==> src/rtl/seg_scan_ctrl_pkg.sv <==
// seg_scan_ctrl_pkg: shared display constants and types
// for the seven-segment scan controller
package seg_scan_ctrl_pkg;

  localparam int DIGITS = 4;

  localparam logic [6:0] SEG_BLANK = 7'h7F;

  // active-low g..a patterns, entry n is hex digit n
  localparam logic [15:0][6:0] HEX_SEG = {
    7'h0E, 7'h06, 7'h21, 7'h46,
    7'h03, 7'h08, 7'h10, 7'h00,
    7'h78, 7'h02, 7'h12, 7'h19,
    7'h30, 7'h24, 7'h79, 7'h40
  };

  typedef struct packed {
    logic [15:0] val;
    logic [1:0]  sel;
  } snap_t;

  // digit k is a leading zero when every nibble from k upward is zero;
  // digit 0 always shows
  function automatic logic lz_blank(
    input logic [15:0] v,
    input logic [1:0]  k
  );
    logic [15:0] hi;
    hi = v >> {k, 2'b00};
    return (k != 2'd0) && (hi == 16'h0000);
  endfunction

endpackage

==> src/rtl/seg_scan_ctrl_hex_to_seg.sv <==
// hex_to_seg: combinational 4-bit to active-low
// seven-segment decoder
module hex_to_seg
  import seg_scan_ctrl_pkg::*;
(
  input  logic [3:0] nib,
  output logic [6:0] seg
);

  assign seg = HEX_SEG[nib];

endmodule

==> src/rtl/seg_scan_ctrl.sv <==
// seg_scan_ctrl: 4-digit seven-segment scan controller
// frame-snapshotted source select, hex decode, lz blanking
module seg_scan_ctrl
  import seg_scan_ctrl_pkg::*;
#(
  parameter int SCAN_DIV = 262144
) (
  input  logic              CLK,
  input  logic              Reset,
  input  logic [15:0]       src0,
  input  logic [15:0]       src1,
  input  logic [15:0]       src2,
  input  logic [15:0]       src3,
  input  logic [1:0]        select_reg,
  input  logic              blank_lz,
  output logic [DIGITS-1:0] pos_ctrl,
  output logic [7:0]        num_ctrl
);

  localparam int CW = $clog2(SCAN_DIV);
  localparam logic [CW-1:0] LAST = CW'(SCAN_DIV - 1);

  logic [CW-1:0] cnt;
  logic          tick;
  logic          tick_q;
  logic [1:0]    ptr;
  snap_t         snap;
  logic [15:0]   src_sel;
  logic [3:0]    nib;
  logic [6:0]    seg;
  logic          blank;

  assign tick = (cnt == LAST);

  // slot timer, wraps every SCAN_DIV cycles
  always_ff @(posedge CLK) begin
    if (Reset) begin
      cnt <= '0;
    end else if (tick) begin
      cnt <= '0;
    end else begin
      cnt <= cnt + 1'b1;
    end
  end

  // live source mux, only consumed at a frame boundary
  always_comb begin
    src_sel = src0;
    unique case (select_reg)
      2'd0: src_sel = src0;
      2'd1: src_sel = src1;
      2'd2: src_sel = src2;
      2'd3: src_sel = src3;
    endcase
  end

  // digit pointer; snapshot source and select on the wrap to digit 0
  always_ff @(posedge CLK) begin
    if (Reset) begin
      ptr    <= 2'd3;
      snap   <= '0;
      tick_q <= 1'b0;
    end else begin
      tick_q <= tick;
      if (tick) begin
        ptr <= ptr + 2'd1;
        if (ptr == 2'd3) begin
          snap <= '{val: src_sel, sel: select_reg};
        end
      end
    end
  end

  assign nib   = 4'(snap.val >> {ptr, 2'b00});
  assign blank = blank_lz && lz_blank(snap.val, ptr);

  hex_to_seg u_hex (
    .nib (nib),
    .seg (seg)
  );

  // output registers, reloaded one cycle after each tick
  always_ff @(posedge CLK) begin
    if (Reset) begin
      pos_ctrl <= 4'hF;
      num_ctrl <= 8'hFF;
    end else if (tick_q) begin
      pos_ctrl <= ~(4'b0001 << ptr);
      num_ctrl <= {(ptr != snap.sel), blank ? SEG_BLANK : seg};
    end
  end

endmodule

==> config.mk <==
export PLATFORM = ihp-sg13g2
export DESIGN_NAME = seg_scan_ctrl
export DESIGN_NICKNAME = d
export VERILOG_FILES = /design/src/rtl/seg_scan_ctrl_pkg.sv /design/src/rtl/seg_scan_ctrl_hex_to_seg.sv /design/src/rtl/seg_scan_ctrl.sv
export SDC_FILE = /design/constraint.sdc
export NUM_CORES = 1
export LEC_CHECK = 0
export BUFFER_PORTS_ARGS = -buffer_cell sg13g2_buf_2
export CAP_MARGIN = 20
export CORE_ASPECT_RATIO = 1.4
export CORE_UTILIZATION = 52
export CTS_BUF_LIST = sg13g2_buf_16
export CTS_CLUSTER_DIAMETER = 60
export DETAILED_ROUTE_END_ITERATION = 7
export HOLD_SLACK_MARGIN = 0.03
export PLACE_DENSITY_LB_ADDON = 0.12
export RECOVER_POWER = 100
export REMOVE_ABC_BUFFERS = 1
export SETUP_SLACK_MARGIN = 0.1
export SYNTH_ARGS = -nofsm -noshare
export SYNTH_HDL_FRONTEND = slang
export SYNTH_HIERARCHICAL = 1
export SYNTH_SLANG_ARGS = --single-unit
==> constraint.sdc <==
create_clock -name CLK -period 1.8 [get_ports CLK]
set_input_delay 0.18 -clock CLK [delete_from_list [all_inputs] [get_ports CLK]]
set_output_delay 0.18 -clock CLK [all_outputs]
set_load 0.1 [all_outputs]
# Yosys cells after proc, flatten, opt, wreduce, memory -nomap -nowiden
# Memory sizes are Yosys's and may differ from the RTL's.
# Cells that the tools add are included.
dict set report word_totals {
  ram_bits 0
  inputBits 69
  out_inout_bits 12
  romBits 112
  reg_bits 51
  latch_bits 0
  n_memories 1
  wordCells 30
}
dict set report op_classes {
  mul 0
  mux 3
  shift 2
  bitwise_logic 1
  reduce_logical 7
  order_cmp 1
  n_div 0
  eq_ne 6
  add_sub_neg 2
}
# memory depth word_bits read_ports rd_clocked_by_memory_dff write_ports line_no
set mem_list {}
lappend mem_list {{(no name shown)} 16 7 1 0 0 seg_scan_ctrl_hex_to_seg.sv:10} ;# assign seg = HEX_SEG[nib];
# cell count
set ops {}
lappend ops {{$pmux W16 S4} 1}
lappend ops {{$add A18 B1 Y18 const B} 1}
lappend ops {{$eq A18 B18 Y1 const B} 1}
lappend ops {{$logic_not A16 Y1} 1}
lappend ops {{$shr A16 B4 Y16} 1}
lappend ops {{$mux W7} 2}
lappend ops {{$eq A2 B2 Y1 const B} 3}
lappend ops {{$lt A4 B5 Y1 const B} 1}
lappend ops {{$not A4 Y4} 1}
lappend ops {{$shl A1 B2 Y4 const A} 1}
lappend ops {{$add A2 B1 Y2 const B} 1}
lappend ops {{$eq A2 B1 Y1 const B} 1}
lappend ops {{$logic_and A1 B1 Y1} 2}
lappend ops {{$logic_not A2 Y1} 1}
lappend ops {{$ne A2 B2 Y1} 1}
lappend ops {{$reduce_and A2 Y1} 1}
lappend ops {{$reduce_bool A2 Y1} 1}
lappend ops {{$reduce_or A2 Y1} 1}

# Depth between registers and ports, before layout
# Gate-level depths: netlist of run 1.
dict set report logic_depth {
  depth_word 5
  depth_mapped 9
  depth_no_buf 7
}

# Cells and area by module
# The synthesis of run 1 kept the hierarchy.
# module instances seq_area_each_um2 cells_per_inst area_each_um2
set modules_own_cells {}
lappend modules_own_cells {seg_scan_ctrl 1 2498.4 289 5604.7}
lappend modules_own_cells {hex_to_seg 1 0.0 38 453.5}

# Worst setup path after synthesis of run 1
# No wires, ideal clock.
dict set report synth_timing {
  kind {flip-flop to flip-flop}
  start {register ptr[0]}
  end {register num_ctrl[3]}
  required_time_ns 1.668
  path_stages_with_launch 10
  path_buffers 2
  synth_period_minus_slack_ns 1.273
  setup_ns 0.132
  path_slack_ns 0.527
  arrival_ns 1.142
  cell_sequence {dfrbpq_1 > buf_2 > mux4_1 > buf_8 > nor3_2 > a21oi_1 > a221oi_1 > nand2b_1 > nor4_1 > nor3_1}
}
dict set report synth_between {
  elab_cells_between_ends 8
  classes_between {shift: 1; mux: 2; reduce/logical: 4; memory: 1}
}
# element line_no
set synth_rtl {}
lappend synth_rtl {{start: declaration} seg_scan_ctrl.sv:26} ;# logic [1:0] ptr;
lappend synth_rtl {{start signal: assignment} seg_scan_ctrl.sv:66} ;# ptr <= ptr + 2'd1;
lappend synth_rtl {{$shr A16 B4 Y16} seg_scan_ctrl_pkg.sv:29} ;# hi = v >> {k, 2'b00};
lappend synth_rtl {{net nib[1]} seg_scan_ctrl.sv:29} ;# logic [3:0] nib;
lappend synth_rtl {{$mem_v2 Z16 W7} n/a}
lappend synth_rtl {{$mux W7 (implied by the code)} seg_scan_ctrl_hex_to_seg.sv:10}
lappend synth_rtl {{net seg[3]} seg_scan_ctrl.sv:30} ;# logic [6:0] seg;
lappend synth_rtl {{$mux W7} seg_scan_ctrl.sv:89} ;# num_ctrl <= {(ptr != snap.sel), blank ? SEG_BLANK : seg};
lappend synth_rtl {{end signal: assignment} seg_scan_ctrl.sv:89}
lappend synth_rtl {{end: declaration} seg_scan_ctrl.sv:17} ;# output logic [7:0] num_ctrl
# The timed path passes the listed nets, and every way through them passes these cells. The select of a mux whose other input is x is not followed.
# A chain may end at the register's enable or synchronous reset.

# Worst setup path in the final report of run 1
dict set report layout_timing {
  start {register cnt[7]}
  end {register snap[16] in the netlist's numbering}
}
dict set report layout_between {
  elab_chain_cells 2
}
# element line_no
set layout_rtl {}
lappend layout_rtl {{start: declaration} seg_scan_ctrl.sv:23} ;# logic [CW-1:0] cnt;
lappend layout_rtl {{start signal: assignment} seg_scan_ctrl.sv:42} ;# cnt <= cnt + 1'b1;
lappend layout_rtl {{$eq A18 B18 Y1} seg_scan_ctrl.sv:33} ;# assign tick = (cnt == LAST);
lappend layout_rtl {{$reduce_and A2 Y1 (no source line)} n/a}
lappend layout_rtl {{end signal: assignment} seg_scan_ctrl.sv:68} ;# snap <= '{val: src_sel, sel: select_reg};
lappend layout_rtl {{end: declaration} seg_scan_ctrl.sv:27} ;# snap_t snap;
# No other way between the ends.

==> results of run 1 <==
[worst max-delay path by stage]
stage            from           to  cells past startpoint
6_report       cnt[7]     snap[16]                      5
5_1_grt        ptr[1]  num_ctrl[0]                      9
4_1_cts        ptr[0]  num_ctrl[5]                      5
3_5_place_dp   ptr[0]  num_ctrl[5]                      5
3_3_place_gp   ptr[0]  num_ctrl[5]                      5
2_1_floorplan  cnt[0]      snap[0]                      4
[worst register-to-register path, delay by kind of cell (launching register included)]
kind	cells	stage delay, ns
simple gates	3	0.76
buf+inv	1	0.27
flops	1	0.21
mux	1	0.21
[through the flow]
step	hold slack (ns)	worst slack, ns	power, mW	cells	utilization
floorplan	0.233	0.0949	1.59	352	-
CTS	0.319	0.200	2.74	477	0.658
detailed placement	0.309	0.204	1.68	463	0.620
global placement	0.299	0.250	1.67	463	0.620
finish	0.317	0.230	2.72	477	0.654
global route	0.335	0.0839	2.80	477	0.654
[registers in the layout (all words and copies together) (netlist names)]
| register | flops |
|---|---|
| snap | 18 |
| num_ctrl | 8 |
| cnt | 18 |
| pos_ctrl | 4 |
| tick_q | 1 |
| ptr | 2 |
[timing repair]
action	4_1_cts	5_1_grt
setup buffers	0	0
endpoints found under the setup margin	0	6
resized for setup	0	1
hold buffers	0	0
endpoints found under the hold margin	0	0
[power breakdown]
| group | switching (mW) | internal, mW |
|---|---|---|
| clock | 0.323 | 0.734 |
| combinational | 0.0684 | 0.0966 |
| sequential | 0.00358 | 1.50 |
[logic make-up (layout without fill, tap and decap cells)]
group | Yosys count | after routing | synth area share
buffers and inverters | 34 | 134 | 0.0674
other | 1 | 51 | 0.00120
DFF | 51 | 51 | 0.412
muxes | 42 | 42 | 0.192
xor gates and xnor gates | 13 | 13 | 0.0311
AOI/OAI and AO/OA | 26 | 26 | 0.0407
and+or+nand+nor | 160 | 160 | 0.255
[area by class of cell]
cell class | count | share of cell area
Timing Repair Buffer | 111 | 0.126
Clock buffer | 9 | 0.0551
Tie cell | 51 | 0.0500
Sequential cell | 51 | 0.338
Multi-Input combinational cell | 241 | 0.421
Clock inverter | 5 | 0.00368
Inverter | 9 | 0.00662
[per-layer routing]
| layer | global-route usage | wire [um] | vias to the layer above |
|---|---|---|---|
| Metal5 | 0 | 0 | - |
| Metal4 | 0.000693 | 311 | 0 |
| Metal3 | 0.107 | 4340 | 35 |
| Metal2 | 0.198 | 5920 | 1131 |
| Metal1 | - | - | 1473 |
[cell usage after synthesis (3+ instances only)]
cell / n
sg13g2_o21ai_1: 14
sg13g2_xnor2_1: 3
sg13g2_buf_4: 3
sg13g2_and2_1: 19
sg13g2_nor2b_2: 3
sg13g2_mux2_1: 22
sg13g2_buf_8: 7
sg13g2_dfrbpq_1: 51
sg13g2_nand4_1: 5
sg13g2_nand3_1: 11
sg13g2_inv_1: 9
sg13g2_nor2b_1: 22
sg13g2_nor4_1: 11
sg13g2_nand2_1: 16
sg13g2_nor2_2: 11
sg13g2_nand2b_1: 10
sg13g2_a21oi_1: 8
sg13g2_buf_1: 12
sg13g2_nor2_1: 10
sg13g2_xor2_1: 10
sg13g2_nor3_1: 26
sg13g2_a22oi_1: 3
sg13g2_mux4_1: 20
==> Flow_metrics.wiki, run 1 <==
{| class="wikitable"
! Metric !! Value
|-
| Final Max Tran Viols || 0
|-
| Nets || 543
|-
| Maximum cell stage delay along the critical path || 0.32 ns
|-
| Cell types occupying the most area after synthesis || sg13g2_dfrbpq_1 41%, sg13g2_mux4_1 13%, sg13g2_mux2_1 6.6%
|-
| Deepest clock path buffer count || 2
|-
| Multi-input combinational cell area || 3120 um^2
|-
| Tapcells || 0
|-
| Worst vdd ir || 4.41 mV
|-
| Distinct cell type count of the synthesized netlist || 37
|-
| Starting Density || 0.535
|-
| Worst hold path type || flop to flop
|-
| Final weighted congestion of routability-driven global placement || 0.558
|-
| Vias per std cell || 5.53
|-
| Area of the die || 20500 um^2
|-
| Top Family by Delay on Critical Path || simple AND/OR/NAND/NOR gates
|-
| Cells on worst reg2reg path || 5
|-
| Total global routing overflow || 0
|-
| Pleak || 283 nW
|-
| Count of yosys warnings during synthesis || 4
|-
| Detailed-routing iteration count for the pre-antenna-repair pass || 4
|-
| Max-slew headroom at the worst pin || 0.806
|-
| Number of fillers in the final layout || 588
|-
| Violation count after the first detailed-routing iteration || 111
|-
| Setup Skew || 0.00347 ns
|-
| Synthesized area per cell || 18.5 um^2
|-
| Crit path time final || 1.57 ns
|-
| Placed wire-length estimate after detailed placement || 8.76 mm
|-
| Least-Margin Pin Slew || 0.487 ns
|-
| Cells along the critical path || and4_1 > nand3_1 > nor3_1 > buf_1 > mux2_1
|-
| Total Routed Length || 10.6 mm
|-
| Clock Latency Late Sink || 0.16 ns
|-
| Number of buffer cells added on primary ports || 80
|-
| Routed wire length per instance || 22.2 um
|-
| Part of the Yosys area used for sequential elements || 0.412
|-
| Area of the placeable core || 11300 um^2
|-
| Register area || 2500 um^2
|-
| Hold Crit Start || cnt[11]
|-
| Most common cell after layout, fill and taps aside || sg13g2_buf_2
|-
| Final Hold Vio Count || 0
|-
| Via count || 2639
|-
| Layout-stage area growth over the synthesis result || 22.2%
|-
| CTS Buf Count || 9
|-
| Rows || 33
|-
| Tot GR Track Use || 0.0737
|-
| CP Launch Type || flop
|-
| Synthesized netlist cell count || 327
|-
| Root Driver || sg13g2_buf_16
|-
| Clock transition at the registers of the reported paths || 0.02 ns
|-
| Number of max-fanout violations in the final report || 0
|-
| Type of the setup path with the least slack || flop to flop
|-
| R2R Setup Slk || 0.23 ns
|-
| Endpoint class of the critical path || flop
|-
| CP Max Fanout || 8
|-
| Post-route fraction of the period consumed by the critical path || 0.872
|-
| Antenna cell count || 0
|-
| Number of levels in the clock H-tree || 3
|-
| Number of antenna violations at the first check in global routing || 0
|-
| Startpoint of the most critical register-to-register path || cnt[7]
|-
| Worst Hold Path Cells || 2
|-
| Top-Level Pins || 81
|-
| Via count of the first global-routing pass || 2786
|-
| Area of all placed cells without fillers || 7400 um^2
|-
| FF-to-FF End || snap[16]
|-
| Maximum number of pins on one net before global-route repair || 9
|-
| Post-route antenna net violation count || 0
|-
| Wire length of the first global-routing pass || 17.0 mm
|-
| Post-detailed-placement cell area || 7020 um^2
|-
| Slowest stage cell, crit path || sg13g2_nor3_1
|-
| Remaining design rule violation count || 0
|-
| Horizontal die dimension || 126 um
|-
| Setup tns final || 0 ns
|-
| Setup repair after global routing missed its margin || false
|-
| Fraction of final layout cells sized beyond drive strength 1 || 0.197
|-
| P per Cell Area || 368 nW/um^2
|-
| Clock tree from TritonCTS || done
|-
| Result of the run || finished, final reports clean
|-
| Buffers plus inverters on the worst setup path || 1
|-
| Worst Path Required || 1.84 ns
|-
| Cell Area, Synth || 6060 um^2
|-
| Achievable frequency || 0.637 GHz
|-
| Most frequent cells in the layout || 69 x sg13g2_buf_2, 51 x sg13g2_dfrbpq_1, 51 x sg13g2_tiehi, 42 x sg13g2_buf_1, 27 x sg13g2_nor3_1
|-
| Final setup violation count || 0
|-
| Hold Path Sink || cnt[11]
|-
| Sink Count || 51
|-
| Library cell occupying the most area in the post-synthesis netlist || sg13g2_dfrbpq_1
|-
| Flop and latch count out of synthesis || 51
|-
| Primary flip-flop cell chosen by synthesis mapping || sg13g2_dfrbpq_1
|-
| Worst EP arrival || 1.61 ns
|-
| Share of Yosys cell area claimed by the top area cell type || 0.412
|-
| Die Y-Extent || 163 um
|-
| Max-cap viol count || 0
|}
Note: power is estimated with default switching activity, not from simulation.
==> inputs of run 2 (changes only) <==
Settings changed: SYNTH_HIERARCHICAL 1 to default.
==> run 2 against run 1 <==
Effect of this change: utilization rose by 1.9 points; cell area fell by 3.9%; final cell count fell by 5.9%; setup slack got worse by 0.054 ns; global-route usage barely moved; power rose by 0.24%; synthesized area fell by 7.4%; via count fell by 9.4%; hold slack got worse by 0.11 ns; critical path type unchanged.
==> Flow_metrics.wiki, run 2 <==
{| class="wikitable"
! Metric !! Value
|-
| Detailed-routing iteration count for the pre-antenna-repair pass || 4
|-
| Clock Latency Late Sink || 0.17 ns
|-
| Result of the run || finished, final reports clean
|-
| Number of antenna violations at the first check in global routing || 0
|-
| Via count of the first global-routing pass || 2540
|-
| Tot GR Track Use || 0.0733
|-
| Endpoint class of the critical path || flop
|-
| Combinational power share || 0.061
|-
| Synthesized netlist cell count || 298
|-
| Number of fillers in the final layout || 521
|-
| CP Max Fanout || 8
|-
| Post-CTS Resized || 0
|-
| Total Routed Length || 9.82 mm
|-
| Synth cell count leaders || 51 x sg13g2_dfrbpq_1, 37 x sg13g2_nor2b_1, 31 x sg13g2_nor2_1
|-
| Clock tree from TritonCTS || done
|-
| Clk pwr share || 0.389
|-
| Tapcells || 0
|-
| Final setup violation count || 0
|-
| Antenna cell count || 0
|-
| Sw Share || 0.145
|-
| Cell Area, Synth || 5610 um^2
|-
| Least-Margin Pin Slew || 0.419 ns
|-
| Final Hold Vio Count || 0
|-
| Maximum number of pins on one net before global-route repair || 9
|-
| Placed wire-length estimate after detailed placement || 8.00 mm
|-
| Leading cell type by number of instances after synthesis || sg13g2_dfrbpq_1
|-
| Number of buffer cells added on primary ports || 80
|-
| Library cell occupying the most area in the post-synthesis netlist || sg13g2_dfrbpq_1
|-
| Post-route antenna net violation count || 0
|-
| Total Power || 2.73 mW
|-
| Most common cell after layout, fill and taps aside || sg13g2_buf_2
|-
| Fraction of final layout cells sized beyond drive strength 1 || 0.189
|-
| Pleak || 258 nW
|-
| Synthesized area per cell || 18.8 um^2
|-
| Final weighted congestion of routability-driven global placement || 0.563
|-
| Slowest stage cell, crit path || sg13g2_dfrbpq_1
|-
| CP Launch Type || flop
|-
| Most frequent cells in the layout || 69 x sg13g2_buf_2, 51 x sg13g2_dfrbpq_1, 51 x sg13g2_tiehi, 37 x sg13g2_nor2b_1, 36 x sg13g2_buf_1
|-
| Part of the Yosys area used for sequential elements || 0.445
|-
| Vias per std cell || 5.32
|-
| Cells along the critical path || nand4_1 > nor4_2 > buf_1 > nand4_1 > or3_1 > buf_1 > mux2_2
|-
| Area of the placeable core || 10600 um^2
|-
| Setup Skew || 0.00837 ns
|-
| Deepest clock path buffer count || 2
|-
| Flop and latch count out of synthesis || 51
|-
| Share of Yosys cell area claimed by the top area cell type || 0.445
|-
| Crit path time final || 1.62 ns
|-
| Final Max Tran Viols || 0
|-
| Maximum cell stage delay along the critical path || 0.21 ns
|-
| Routed wire length per instance || 21.9 um
|-
| Total global routing overflow || 0
|-
| Via count || 2390
|-
| Clock transition at the registers of the reported paths || 0.02 ns
|-
| Top-Level Pins || 81
|-
| Type of the setup path with the least slack || flop to flop
|-
| Rows || 32
|-
| Violation count after the first detailed-routing iteration || 94
|-
| Post-route worst hold slack || 0.203 ns
|-
| Max-cap viol count || 0
|-
| Worst vdd ir || 5.34 mV
|-
| Worst EP arrival || 1.66 ns
|-
| P per Cell Area || 384 nW/um^2
|-
| Max-slew headroom at the worst pin || 0.833
|-
| Achievable frequency || 0.616 GHz
|-
| Design internal power || 2.33 mW
|-
| Setup tns final || 0 ns
|-
| Area of the die || 19400 um^2
|-
| Primary flip-flop cell chosen by synthesis mapping || sg13g2_dfrbpq_1
|-
| Die Y-Extent || 158 um
|-
| Wire length of the first global-routing pass || 15.7 mm
|-
| Worst hold path type || input pin to flop
|-
| Post-route fraction of the period consumed by the critical path || 0.902
|-
| Cell types occupying the most area after synthesis || sg13g2_dfrbpq_1 45%, sg13g2_mux4_1 14%, sg13g2_nor2b_1 6.0%
|-
| Distinct cell type count of the synthesized netlist || 31
|-
| Number of max-fanout violations in the final report || 0
|-
| Root Driver || sg13g2_buf_16
|-
| Setup repair after global routing missed its margin || false
|-
| Count of yosys warnings during synthesis || 1
|-
| Starting Density || 0.531
|-
| Layout-stage area growth over the synthesis result || 26.7%
|-
| Reg power frac || 0.550
|-
| Horizontal die dimension || 123 um
|-
| Remaining design rule violation count || 0
|-
| Worst Path Required || 1.84 ns
|-
| CTS Buf Count || 9
|-
| Biggest registers after layout || cnt x18, snap x18, num_ctrl x8
|-
| Sink Count || 51
|-
| Number of levels in the clock H-tree || 3
|-
| Nets || 515
|-
| Net switching component of the power || 0.395 mW
|}
## run 2: changes by cell type in the layout (fill, tap and decap cells not counted), moves of 5 or more
cell,delta
sg13g2_nor3_1,-25
sg13g2_mux2_2,+5
sg13g2_mux2_1,-8
sg13g2_nor2_1,+16
sg13g2_nand2_1,-7
sg13g2_and2_1,-13
sg13g2_nor2b_1,+15
sg13g2_buf_1,-6
sg13g2_inv_1,+5
sg13g2_xnor2_1,+8
sg13g2_nor2_2,-6
sg13g2_o21ai_1,-7
sg13g2_nor4_1,-8
## run 2: cells by family after synthesis
group                     Yosys count  share of synthesized area
buffers and inverters              32                     0.0469
and+or+nand+nor                   126                      0.200
AOI/OAI and AO/OA                  28                     0.0536
muxes                              39                      0.199
DFF                                51                      0.445
other                               1                    0.00129
xor gates and xnor gates           21                     0.0543
## run 2: power by group through the flow
stage	Clock (mW)	Sequential [mW]	Combinational, mW
global route	1.12	1.50	0.182
CTS	1.08	1.50	0.165
detailed placement	0	1.51	0.165
finish	1.06	1.50	0.166
global placement	0	1.51	0.160
floorplan	0	1.51	0.0813
## run 2: routing by layer
layer / wire, um / global-route usage / vias up
Metal1: - / - / 1357
Metal2: 5590 / 0.209 / 997
Metal3: 3950 / 0.0990 / 36
Metal4: 286 / 0.00252 / 0
Metal5: 0 / 0 / -
## run 2: final timing paths
path	startpoint	to	slack, ns	depth (start not counted)
min reg2reg	num_ctrl[6]	num_ctrl[6]	0.28	2
max	cnt[7]	snap[1]	0.18	7
max reg2reg	cnt[7]	snap[1]	0.18	7
min	Reset	cnt[13]	0.20	2
## run 2: repair_timing
item,CTS,global route
endpoints found under the setup margin,0,19
hold buffers,0,0
setup buffers,0,1
## run 2: metrics by stage
| stage | std cells | cell area, um^2 | utilization | setup slack (ns) |
|---|---|---|---|---|
| global route | 449 | 7110 | 0.673 | 0.0573 |
| floorplan | 330 | 5790 | - | 0.210 |
| global placement | 434 | 6700 | 0.634 | 0.199 |
| CTS | 448 | 7130 | 0.675 | 0.156 |
| detailed placement | 434 | 6700 | 0.634 | 0.186 |
| finish | 449 | 7110 | 0.673 | 0.177 |
## run 2: area by class of cell
cell class / instances / area (um^2) / share of cell area
multi-input combinational: 214 / 2840 / 0.400
inverter: 14 / 76.2 / 0.0107
tie: 51 / 370 / 0.0521
clock buffer: 9 / 408 / 0.0574
sequential: 51 / 2500 / 0.351
timing repair buffer: 105 / 887 / 0.125
clock inverter: 5 / 27.2 / 0.00383
## run 2: critical path, delay by kind of cell, from the launching register on
family | cells | cell delay, ns
multiplexers | 1 | 0.18
AND/OR/NAND/NOR | 4 | 0.74
buffers and inverters | 2 | 0.35
flip-flops | 1 | 0.21
